**src/rtl/alu_arbiter.sv**
```systemverilog
// Round-robin arbiter sharing one external combinational ALU between two requesters.
// One operation in flight: accept (IDLE) -> drive ALU (EXEC) -> hold tagged response (RESP).
module alu_arbiter #(
  parameter int unsigned WIDTH = 4
) (
  input  logic             clk,
  input  logic             rst_n,
  input  logic             req0_valid,
  output logic             req0_ready,
  input  logic [WIDTH-1:0] req0_a,
  input  logic [WIDTH-1:0] req0_b,
  input  logic [2:0]       req0_op,
  input  logic             req1_valid,
  output logic             req1_ready,
  input  logic [WIDTH-1:0] req1_a,
  input  logic [WIDTH-1:0] req1_b,
  input  logic [2:0]       req1_op,
  output logic [WIDTH-1:0] alu_a,
  output logic [WIDTH-1:0] alu_b,
  output logic [2:0]       alu_ctrl,
  input  logic [WIDTH-1:0] alu_result,
  input  logic             alu_zero,
  output logic             rsp_valid,
  input  logic             rsp_ready,
  output logic             rsp_id,
  output logic [WIDTH-1:0] rsp_result,
  output logic             rsp_zero
);

  typedef enum logic [1:0] {StIdle, StExec, StResp} state_e;

  state_e           state_q, state_d;
  logic [WIDTH-1:0] alu_a_q, alu_a_d;
  logic [WIDTH-1:0] alu_b_q, alu_b_d;
  logic [2:0]       alu_ctrl_q, alu_ctrl_d;
  logic             rsp_valid_q, rsp_valid_d;
  logic             rsp_id_q, rsp_id_d;
  logic [WIDTH-1:0] rsp_result_q, rsp_result_d;
  logic             rsp_zero_q, rsp_zero_d;
  // Also serves as the id of the operation in flight once a grant is taken.
  logic             last_grant_q, last_grant_d;

  logic grant_valid;
  logic grant_id;

  always_comb begin
    grant_valid = req0_valid || req1_valid;
    if (req0_valid && req1_valid) begin
      grant_id = ~last_grant_q;
    end else begin
      grant_id = req1_valid;
    end
  end

  always_comb begin
    state_d      = state_q;
    alu_a_d      = alu_a_q;
    alu_b_d      = alu_b_q;
    alu_ctrl_d   = alu_ctrl_q;
    rsp_valid_d  = rsp_valid_q;
    rsp_id_d     = rsp_id_q;
    rsp_result_d = rsp_result_q;
    rsp_zero_d   = rsp_zero_q;
    last_grant_d = last_grant_q;
    req0_ready   = 1'b0;
    req1_ready   = 1'b0;
    unique case (state_q)
      StIdle: begin
        req0_ready = rst_n && grant_valid && !grant_id;
        req1_ready = rst_n && grant_valid && grant_id;
        if (grant_valid) begin
          state_d      = StExec;
          last_grant_d = grant_id;
          alu_a_d      = grant_id ? req1_a  : req0_a;
          alu_b_d      = grant_id ? req1_b  : req0_b;
          alu_ctrl_d   = grant_id ? req1_op : req0_op;
        end
      end
      StExec: begin
        state_d      = StResp;
        rsp_valid_d  = 1'b1;
        rsp_id_d     = last_grant_q;
        rsp_result_d = alu_result;
        rsp_zero_d   = alu_zero;
      end
      StResp: begin
        if (rsp_ready) begin
          state_d     = StIdle;
          rsp_valid_d = 1'b0;
        end
      end
      default: state_d = StIdle;
    endcase
  end

  always_ff @(posedge clk or negedge rst_n) begin
    if (!rst_n) begin
      state_q      <= StIdle;
      alu_a_q      <= '0;
      alu_b_q      <= '0;
      alu_ctrl_q   <= 3'b000;
      rsp_valid_q  <= 1'b0;
      rsp_id_q     <= 1'b0;
      rsp_result_q <= '0;
      rsp_zero_q   <= 1'b0;
      last_grant_q <= 1'b1;
    end else begin
      state_q      <= state_d;
      alu_a_q      <= alu_a_d;
      alu_b_q      <= alu_b_d;
      alu_ctrl_q   <= alu_ctrl_d;
      rsp_valid_q  <= rsp_valid_d;
      rsp_id_q     <= rsp_id_d;
      rsp_result_q <= rsp_result_d;
      rsp_zero_q   <= rsp_zero_d;
      last_grant_q <= last_grant_d;
    end
  end

  assign alu_a      = alu_a_q;
  assign alu_b      = alu_b_q;
  assign alu_ctrl   = alu_ctrl_q;
  assign rsp_valid  = rsp_valid_q;
  assign rsp_id     = rsp_id_q;
  assign rsp_result = rsp_result_q;
  assign rsp_zero   = rsp_zero_q;

endmodule
```
**config.mk**
```make
export PLATFORM = ihp-sg13g2
export DESIGN_NAME = alu_arbiter
export DESIGN_NICKNAME = d
export VERILOG_FILES = /design/src/rtl/alu_arbiter.sv
export SDC_FILE = /design/constraint.sdc
export NUM_CORES = 1
export LEC_CHECK = 0
export BUFFER_PORTS_ARGS = -buffer_cell sg13g2_buf_4
export CAP_MARGIN = 20
export CELL_PAD_IN_SITES_DETAIL_PLACEMENT = 0
export CELL_PAD_IN_SITES_GLOBAL_PLACEMENT = 1
export CORE_MARGIN = 24
export CORE_UTILIZATION = 38
export DETAILED_ROUTE_END_ITERATION = 10
export PLACE_DENSITY = 0.9
export SLEW_MARGIN = 25
export SYNTH_ARGS = -nofsm -noshare
export SYNTH_HDL_FRONTEND = slang
export SYNTH_SLANG_ARGS = --single-unit
```
**constraint.sdc**
```tcl
create_clock -name clk -period 1 [get_ports clk]
set_clock_uncertainty 0.2 [all_clocks]
set_input_delay 0 -clock clk [delete_from_list [all_inputs] [get_ports clk]]
set_output_delay 0 -clock clk [all_outputs]
set_load 0.1 [all_outputs]
```
==> results of run 1 <==
==> sequential cells by signal (all words and copies together) (netlist names) <==
register / flops
alu_a: 4
alu_b: 4
rsp_result: 4
alu_ctrl: 3
state_q: 2
last_grant_q: 1
rsp_id: 1
rsp_valid: 1
rsp_zero: 1
==> how the worst max path moves through the flow <==
stage	depth (start not counted)	slack (ns)	start	end
6_report	5	-0.10	state_q[0]	alu_b[1]
3_3_place_gp	4	0.04	state_q[1]	alu_a[2]
2_1_floorplan	3	0.04	state_q[1]	req1_ready
4_1_cts	4	-0.08	state_q[0]	req1_ready
5_1_grt	4	-0.13	last_grant_q	req1_ready
3_5_place_dp	4	-0.02	last_grant_q	alu_ctrl[0]
==> routing by layer <==
metal / vias up / GRT usage (%) / routed length (um)
Metal1: 655 / - / -
Metal2: 604 / 16.5 / 3400
Metal3: 80 / 8.48 / 2450
Metal4: 2 / 0.0965 / 501
Metal5: - / 0 / 9
==> power groups by stage <==
stage	Sequential, uW	Clock [uW]	Combinational [uW]
after global placement	1870	0	2570
after floorplan	3050	0	741
after detailed placement	1880	0	2610
after global routing	1900	441	3120
after CTS	1870	396	2900
final	1870	396	2980
==> cell families after synthesis <==
family / Yosys count / share of synthesized area [%]
buf+inv: 12 / 9.76
compound gates: 48 / 23.8
simple gates: 25 / 11.8
mux: 6 / 5.31
flops: 21 / 49.4
==> repair_timing <==
item / CTS / global route
pin swaps: 14 / 4
setup buffers: 9 / 2
resized for setup: 11 / 7
hold endpoints to repair: 26 / 4
setup endpoints to repair: 8 / 20
==> worst max-delay path, stage by stage, from the launching register on <==
cell,delay [ns]
dfrbpq_2,0.19
buf_2,0.08
or2_2,0.16
buf_8,0.09
a221oi_1,0.12
a21oi_1,0.13
==> synth_stat cells <==
master	count
nand2b_2	1
or2_1	1
nor2_2	1
buf_8	6
buf_4	3
mux2_2	1
nor2b_2	1
or2_2	1
nor2b_1	1
nor2_1	1
and2_1	12
o21ai_1	14
a221oi_1	11
inv_2	1
inv_1	2
mux2_1	5
dfrbpq_1	21
nand2b_1	2
nand2_1	2
and4_2	1
a21oi_1	23
and3_1	1
==> area by class of cell <==
class	count	share of cell area, %
Clock inverter	3	0.449
Clock buffer	5	2.00
Timing Repair Buffer	114	44.9
Inverter	3	0.499
Sequential cell	21	28.4
Multi-Input combinational cell	79	23.7
==> stage by stage <==
| stage | worst slack [ns] | instance area (um^2) |
|---|---|---|
| 6_report | -0.104 | 3640 |
| 5_1_grt | -0.131 | 3640 |
| 4_1_cts | -0.0768 | 3590 |
| 3_5_place_dp | -0.0239 | 2820 |
| 3_3_place_gp | 0.0368 | 2820 |
| 2_1_floorplan | 0.0402 | 2080 |
==> results.md, run 1 <==
* Status: finished, violations left
* Failing checks: hold timing, setup timing
* Row count at 18
* Longest Clk Path Bufs at 2
* First-pass GRT wire length at 9.49 mm
* Power density cells at 1440 mW/mm^2
* Clk Latency, worst-skew pair at 0.20 ns
* Final setup fails at 18
* Hold Path Class: in -> reg
* Cells after synthesis at 112
* CP Class: reg -> reg
* Worst-Margin Slew at 0.221 ns
* GRT overflow at 0
* Crit-path max FO at 6
* Net Count, Synth at 144
* Reg2reg end: alu_b[1]
* CTS tree: done
* Number of fill cells at 201
* H-Tree Depth at 2
* Hpwl dp at 4.41 mm
* Slew margin rel. at 91.2%
* Worst setup SP type: flip-flop
* Clock group share of total power at 7.6%
* RSZ-0062 raised after global routing: yes
* Sequential share of power at 35.6%
* Die Area at 0.0149 mm^2
* Int Pwr at 2980 uW
* Final Worst Setup Slack at -0.104 ns
* P&R area growth vs syn at 74.6%
* Largest net degree at the start of global routing at 9
* Final Critical Period at 1.10 ns
* Pins over their slew limit at 0
* # IOs at 52
* Min-Delay Path Depth at 3
* Total Nets Final at 256
* Max Fclk at 905 MHz
* Worst Setup End Kind: flip-flop
* ANT cells at 0
* Sw Share at 43.2%
* TNS Setup at -0.666 ns
* Tcrit/Tclk final at 110%
* Yosys top cell area share at 49.4%
* Register area share after synthesis at 49.4%
* DRC at 0
* R2R cell count at 5
* CTS buffer count at 5
* Drt pass-1 iters at 4
* Final WL at 6.35 mm
* Flop-to-flop setup slack at -0.10 ns
* Pleak at 0.132 uW
* Synth area leaders: dfrbpq_1 (49%), a21oi_1 (10%), a221oi_1 (7.7%)
* Clock-pin slew on the worst setup and hold paths at 0.05 ns
* Max-fanout violation count at 0
* RePlAce Congestion at 0.500
* Placed Cells at 175
* Gate power share at 56.9%
* Vias per cell at 5.96
* Worst path required time at 0.87 ns
* Clk sink count at 21
* NetSw at 2270 uW
* Final hold vios at 4
* Sequential cell area at 0.00103 mm^2
* Root Driver: buf_4
* Most frequent cells in the layout: buf_4 (56), dlygate4sd3_1 (33), a21oi_1 (23)
* Most common cell after layout, fill and taps aside: buf_4
* Reg2reg start: state_q[0]
* Initial antenna violation count at 0
* Die height at 122 um
* Hold slack at -0.0763 ns
* Non-Filler Instances at 225
* DRT antenna net count at 0
* CORE AREA at 0.00503 mm^2
* Share of post-route cells with drive strength above 1 at 36.0%
* Gr usage total at 6.02%
* DRT iter0 DRCs at 89
* Die Wd at 122 um
* Max Cap Viol at 0
* Routed len/inst at 28.2 um
* Yosys warns at 1
* Mean Syn Cell Area at 18.6 um^2
* Final Core Density at 72.3%
* Area leader, netlist: dfrbpq_1
* Area of the multi-input gates at 862 um^2
* CP arrival at 0.97 ns
* #FFs+latches synth at 21
* PortBufs at 51
* Synth cell types at 22
* Vias in the first global route at 1392
* Mapped cell area at 0.00208 mm^2
* Hold buffer count at CTS at 33
* Vias at 1341
* Hold Startpoint: req0_valid
* Peak supply drop at 10900 uV
* Initial Utilization at 41.4%
* Hold Path Sink: state_q[0]
* Tap Cells at 0
* Total power at 5240 uW
No activity file was read; power rests on OpenSTA's default activity.
==> run 2, diff against run 1 <==
--- a/config.mk
+++ b/config.mk
@@ -17,3 +17,4 @@
 export SYNTH_ARGS = -nofsm -noshare
 export SYNTH_HDL_FRONTEND = slang
 export SYNTH_SLANG_ARGS = --single-unit
+export TNS_END_PERCENT = 20
==> run 2 against run 1 <==
  * The run still ends with hold timing, setup timing unresolved
  * Non-clock buffer count down 1
  * Clock power about the same
  * Count of clock-buffer cells in the layout unchanged
  * Cell area down 1.2%
  * Global-route usage about the same
  * Register-to-register slack about the same
  * Via count down 1.4%
  * Setup slack about the same
  * Sequential cell count unchanged
  * Die area unchanged
  * First-iteration DRC count down 22%
  * Critical endpoint is now alu_b[2]
==> results.md, run 2 (synthesis results as in run 1) <==
* Failing checks: hold timing, setup timing
* Die Wd at 122 um (unchanged)
* RePlAce Congestion at 0.500 (unchanged)
* Vias per cell at 5.90 (-0.98%)
* CTS buffer count at 5 (unchanged)
* Final Worst Setup Slack at -0.104 ns (+0.000221 ns)
* Most frequent cells in the layout: buf_4 (56), dlygate4sd3_1 (32), a21oi_1 (23)
* CORE AREA at 0.00503 mm^2 (unchanged)
* Total power at 5200 uW (-0.84%)
* Clk sink count at 21 (unchanged)
* DRT iter0 DRCs at 69 (-22%)
* Pleak at 0.133 uW (+0.80%)
* Longest Clk Path Bufs at 2 (unchanged)
* CP arrival at 0.97 ns (about the same)
* Min-Delay Path Depth at 3 (unchanged)
* Final Core Density at 71.4% (-0.87 points)
* Max Fclk at 906 MHz (about the same)
* DRC at 0 (unchanged)
* # IOs at 52 (unchanged)
* Placed Cells at 175 (unchanged)
* Share of post-route cells with drive strength above 1 at 35.3% (-0.73 points)
* Routed length on Metal2 at 3.55 mm (+4.4%)
* Final WL at 6.34 mm (-0.22%)
* Vias in the first global route at 1396 (+0.29%)
* Power density cells at 1450 mW/mm^2 (+0.36%)
* Tcrit/Tclk final at 110% (about the same)
* WL Metal3 at 2.49 mm (+1.8%)
* Initial antenna violation count at 0 (unchanged)
* Die height at 122 um (unchanged)
* Reg2reg start: state_q[0]
* Drt pass-1 iters at 4 (unchanged)
* Worst-Margin Slew at 0.224 ns (+0.00250 ns)
* Hold slack at -0.0457 ns (+0.0306 ns)
* CTS tree: done
* Gr usage total at 6.02% (-0.0070 points)
* RSZ-0062 raised after global routing: yes
* R2R cell count at 6 (+1)
* DRT antenna net count at 0 (unchanged)
* Final setup fails at 17 (-1)
* Hold buffer count at CTS at 32 (-3.0%)
* Hold Path Sink: state_q[0]
* Hold Path Class: in -> reg
* Largest net degree at the start of global routing at 9 (unchanged)
* H-Tree Depth at 2 (unchanged)
* First-pass GRT wire length at 9.49 mm (unchanged)
* Worst path required time at 0.87 ns (about the same)
* Most frequent CP cell: buf_8
* Worst setup SP type: flip-flop
* Pins over their slew limit at 0 (unchanged)
* Critical Path Slowest Stage Cell: dfrbpq_2
* ANT cells at 0 (unchanged)
* PortBufs at 51 (unchanged)
* CP Class: reg -> reg
* Worst Setup End Kind: flip-flop
* Final Critical Period at 1.10 ns (-0.000221 ns)
* Most common cell after layout, fill and taps aside: buf_4
* Row count at 18 (unchanged)
* Hold Startpoint: req0_valid
* Non-Filler Instances at 224 (-0.44%)
* Status: finished, violations left
* Routed len/inst at 28.3 um (+0.23%)
* Reg2reg end: alu_b[2]
* Crit-path max FO at 5 (-1)
* TNS Setup at -0.820 ns (-0.154 ns)
* CP max stage delay at 0.20 ns (about the same)
* GRT overflow at 0 (unchanged)
* Initial Utilization at 41.4% (unchanged)
* Root Driver: buf_4
* P&R area growth vs syn at 72.5%
* Max Cap Viol at 0 (unchanged)
* Hpwl dp at 4.41 mm (unchanged)
* Clk Latency, worst-skew pair at 0.19 ns (about the same)
* Die Area at 0.0149 mm^2 (unchanged)
* Peak supply drop at 8950 uV (-18%)
* Clock-pin slew on the worst setup and hold paths at 0.04 ns (about the same)
* Vias at 1322 (-1.4%)
* Total Nets Final at 255 (-0.39%)
* Max-fanout violation count at 0 (unchanged)
* DR WL Metal4 at 302 um (-40%)
* Critical path cell sequence: buf_8, or2_2, buf_8, buf_1, a221oi_1, a21oi_1
* Flop-to-flop setup slack at -0.10 ns (about the same)
* Number of fill cells at 206 (+2.5%)
* Slew margin rel. at 91.1% (-0.10 points)
* Final hold vios at 4 (unchanged)
* Tap Cells at 0 (unchanged)
## run 2: changes by cell type in the layout (fill, tap and decap cells not counted), sizes merged
cell	before	now
dlygate4sd3	33	32
## run 2: per-stage QoR
step / area (um^2) / setup WS [ns]
6_report: 3590 / -0.104
5_1_grt: 3590 / -0.154
4_1_cts: 3550 / -0.0768
3_5_place_dp: 2820 / -0.0239
3_3_place_gp: 2820 / 0.0368
2_1_floorplan: 2080 / 0.0402
## run 2: worst max-delay path by stage
stage / cells after the start / startpoint / slack (ns) / to
after detailed placement: 4 / last_grant_q / -0.02 / alu_ctrl[0]
after floorplan: 3 / state_q[1] / 0.04 / req1_ready
after CTS: 4 / state_q[0] / -0.08 / req1_ready
after global placement: 4 / state_q[1] / 0.04 / alu_a[2]
final: 6 / state_q[0] / -0.10 / alu_b[2]
after global routing: 6 / state_q[0] / -0.15 / alu_a[0]
## run 2: final cells by class
cell class              instances  area (um^2)  area share (%)
multi-input cells              79          858            23.9
repair buffers                113         1590            44.3
flip-flops and latches         21         1030            28.8
clock buffers                   5         72.6            2.02
inverters                       3         18.1           0.505
clock inverters                 3         16.3           0.455
## run 2: power breakdown
group / internal [uW] / switching (uW)
clock network: 193 / 201
logic: 1040 / 1890
registers: 1710 / 155
total: 2950 / 2250
## run 2: timing repair
action / CTS / global route
resized for setup: 10 / 5
pin swaps: 5 / 5
setup buffers: 7 / 2
cloned: 0 / 0
endpoints found under the hold margin: 26 / 4
setup endpoints to repair: 8 / 18
## run 2: worst max-delay path, delay by kind of cell, from the launching register on
kind	cells	cell delay, ns
flops	1	0.20
buf+inv	3	0.25
simple gates	1	0.14
compound gates	2	0.20
## run 2: metal layers
metal | vias to the layer above | track usage [%] | share of wire, %
Metal2 | 613 | 16.2 | 56
Metal4 | 0 | 0.161 | 4.8
Metal1 | 653 | - | -
Metal5 | - | 0 | 0
Metal3 | 56 | 8.67 | 39
==> run 3, diff against run 2 <==
--- a/config.mk
+++ b/config.mk
@@ -7,12 +7,10 @@
 export LEC_CHECK = 0
 export BUFFER_PORTS_ARGS = -buffer_cell sg13g2_buf_4
 export CAP_MARGIN = 20
-export CELL_PAD_IN_SITES_DETAIL_PLACEMENT = 0
-export CELL_PAD_IN_SITES_GLOBAL_PLACEMENT = 1
 export CORE_MARGIN = 24
-export CORE_UTILIZATION = 38
+export CORE_UTILIZATION = 45
 export DETAILED_ROUTE_END_ITERATION = 10
-export PLACE_DENSITY = 0.9
+export PLACE_DENSITY = 0.85
 export SLEW_MARGIN = 25
 export SYNTH_ARGS = -nofsm -noshare
 export SYNTH_HDL_FRONTEND = slang
==> run 3 against run 2 <==
  * The flow still finishes with violations (hold timing, setup timing)
  * Sequential cell count unchanged
  * Non-clock buffer count is the same
  * Critical path depth decreased by 1
  * Routed wire length increased by 15%
  * Utilization rose by 10 points
  * Final cell count unchanged
  * First-iteration DRC count up 38%
  * Combinational power down 2%
==> results.md, run 3 (synthesis results as in run 1) <==
* Tcrit/Tclk final at 111% (+0.97 points)
* CTS tree: done
* Share of post-route cells with drive strength above 1 at 34.4% (-0.89 points)
* Most common cell after layout, fill and taps aside: buf_4
* Delay-heaviest family, CP: compound AO/OA/AOI/OAI gates
* Clk Latency, worst-skew pair at 0.20 ns (about the same)
* Final Core Density at 81.8% (+10 points)
* Final WL at 7.31 mm (+15%)
* Final Critical Period at 1.11 ns (+0.00972 ns)
* Clk sink count at 21 (unchanged)
* CTS buffer count at 5 (unchanged)
* Final hold vios at 4 (unchanged)
* Critical path cell sequence: nand2b_2, buf_1, buf_2, a221oi_1, a21oi_1
* Worst path bufs/invs at 2 (-1)
* Number of fill cells at 154 (-25%)
* # IOs at 52 (unchanged)
* Worst-Margin Slew at 0.237 ns (+0.0129 ns)
* Dpl ws at 0.00588 ns (+0.0298 ns)
* Clock-pin slew on the worst setup and hold paths at 0.06 ns (+0.02 ns)
* Flop-to-flop setup slack at -0.11 ns (about the same)
* RePlAce Congestion at 0.518 (+3.7%)
* Die Wd at 116 um (-4.9%)
* TNS Setup at -1.11 ns (-0.285 ns)
* Hold Path Class: in -> reg
* Final Worst Setup Slack at -0.114 ns (-0.00972 ns)
* Status: finished, violations left
* Failing checks: hold timing, setup timing
* CP arrival at 1.00 ns (+0.03 ns)
* Routed len/inst at 32.6 um (+15%)
* Total Nets Final at 255 (unchanged)
* Max-fanout violation count at 0 (unchanged)
* CP max stage delay at 0.19 ns (about the same)
* DRT iter0 DRCs at 95 (+38%)
* GRT overflow at 0 (unchanged)
* Die Area at 0.0135 mm^2 (-9.6%)
* Die height at 116 um (-4.9%)
* Worst path required time at 0.88 ns (about the same)
* Vias per cell at 6.37 (+7.9%)
* DRT antenna net count at 0 (unchanged)
* Slew margin rel. at 90.6% (-0.51 points)
* Root Driver: buf_2
* CORE AREA at 0.00435 mm^2 (-14%)
* Vias at 1426 (+7.9%)
* Crit-path max FO at 4 (-1)
* PortBufs at 51 (unchanged)
* CP Class: reg -> reg
* Worst Setup End Kind: flip-flop
* Most frequent cells in the layout: buf_4 (50), dlygate4sd3_1 (33), a21oi_1 (23)
* ANT cells at 0 (unchanged)
* RSZ-0062 raised after global routing: yes
* First-pass GRT wire length at 11.0 mm (+16%)
* Hold slack at -0.139 ns (-0.0929 ns)
* Vias in the first global route at 1452 (+4.0%)
* Max Fclk at 898 MHz (-0.87%)
* H-Tree Depth at 2 (unchanged)
* Peak supply drop at 7310 uV (-18%)
* Row count at 17 (-1)
* Pins over their slew limit at 0 (unchanged)
* DRC at 0 (unchanged)
* Largest net degree at the start of global routing at 9 (unchanged)
* Power density cells at 1430 mW/mm^2 (-1.2%)
* Critical Path Slowest Stage Cell: dfrbpq_1
* P&R area growth vs syn at 70.7%
* Hold buffer count at CTS at 33 (+3.1%)
* Tap Cells at 0 (unchanged)
* Initial antenna violation count at 0 (unchanged)
* Worst setup SP type: flip-flop
* Max Cap Viol at 0 (unchanged)
* Drt pass-1 iters at 4 (unchanged)
* Pleak at 0.0924 uW (-30%)
* Longest Clk Path Bufs at 2 (unchanged)
* Gr usage total at 7.55% (+1.5 points)
* Hpwl dp at 4.51 mm (+2.3%)
* Initial Utilization at 47.9% (+6.5 points)
* Total power at 5090 uW (-2.2%)
* Final setup fails at 12 (-5)
[run 3: changes by cell type in the layout (fill, tap and decap cells not counted), moves of 2 or more]
cell and delta:
buf_4 -6, dfrbpq_2 -2, buf_8 -3, dfrbpq_1 +2, buf_2 +8
[run 3: report_power, final]
group	internal, uW	total (uW)	switching [uW]
clock network	110	324	214
registers	1700	1880	183
logic	968	2880	1910
[run 3: final timing paths]
path / from / to / cells after the start
worst min-delay path: req1_valid / last_grant_q / 3
max in group asynchronous: rst_n / last_grant_q / 3
worst max register to register: last_grant_q / alu_ctrl[0] / 5
worst max-delay path: last_grant_q / alu_ctrl[0] / 5
worst min register to register: alu_b[2] / alu_b[2] / 2
min in group asynchronous: rst_n / alu_b[3] / 2
[run 3: layer usage]
| layer | track usage [%] | wire, um | vias up |
|---|---|---|---|
| Metal5 | 0 | 0 | - |
| Metal4 | 0.376 | 554 | 0 |
| Metal3 | 9.85 | 2730 | 89 |
| Metal2 | 21.5 | 4020 | 690 |
| Metal1 | - | - | 647 |
[run 3: area by class of cell]
type / count / area, um^2 / share of cell area [%]
Inverter: 3 / 18.1 / 0.510
Timing Repair Buffer: 113 / 1590 / 44.7
Clock inverter: 3 / 16.3 / 0.459
Multi-Input combinational cell: 79 / 856 / 24.1
Sequential cell: 21 / 1030 / 29.0
Clock buffer: 5 / 45.4 / 1.28
[run 3: through the flow]
step	cell area [um^2]	instances
2_1_floorplan	2080	112
3_3_place_gp	2810	176
3_5_place_dp	2810	176
4_1_cts	3490	222
5_1_grt	3560	224
6_report	3560	224
[run 3: timing repair]
item | 4_1_cts | 5_1_grt
setup endpoints to repair | 6 | 19
setup buffers | 5 | 2
resized for setup | 6 | 8
endpoints found under the hold margin | 30 | 3
pin swaps | 7 | 5
[run 3: worst reg2reg max path, stage by stage (launching register included)]
cell      delay, ns
dfrbpq_1       0.19
nand2b_2       0.12
buf_1          0.11
buf_2          0.11
a221oi_1       0.15
a21oi_1        0.11
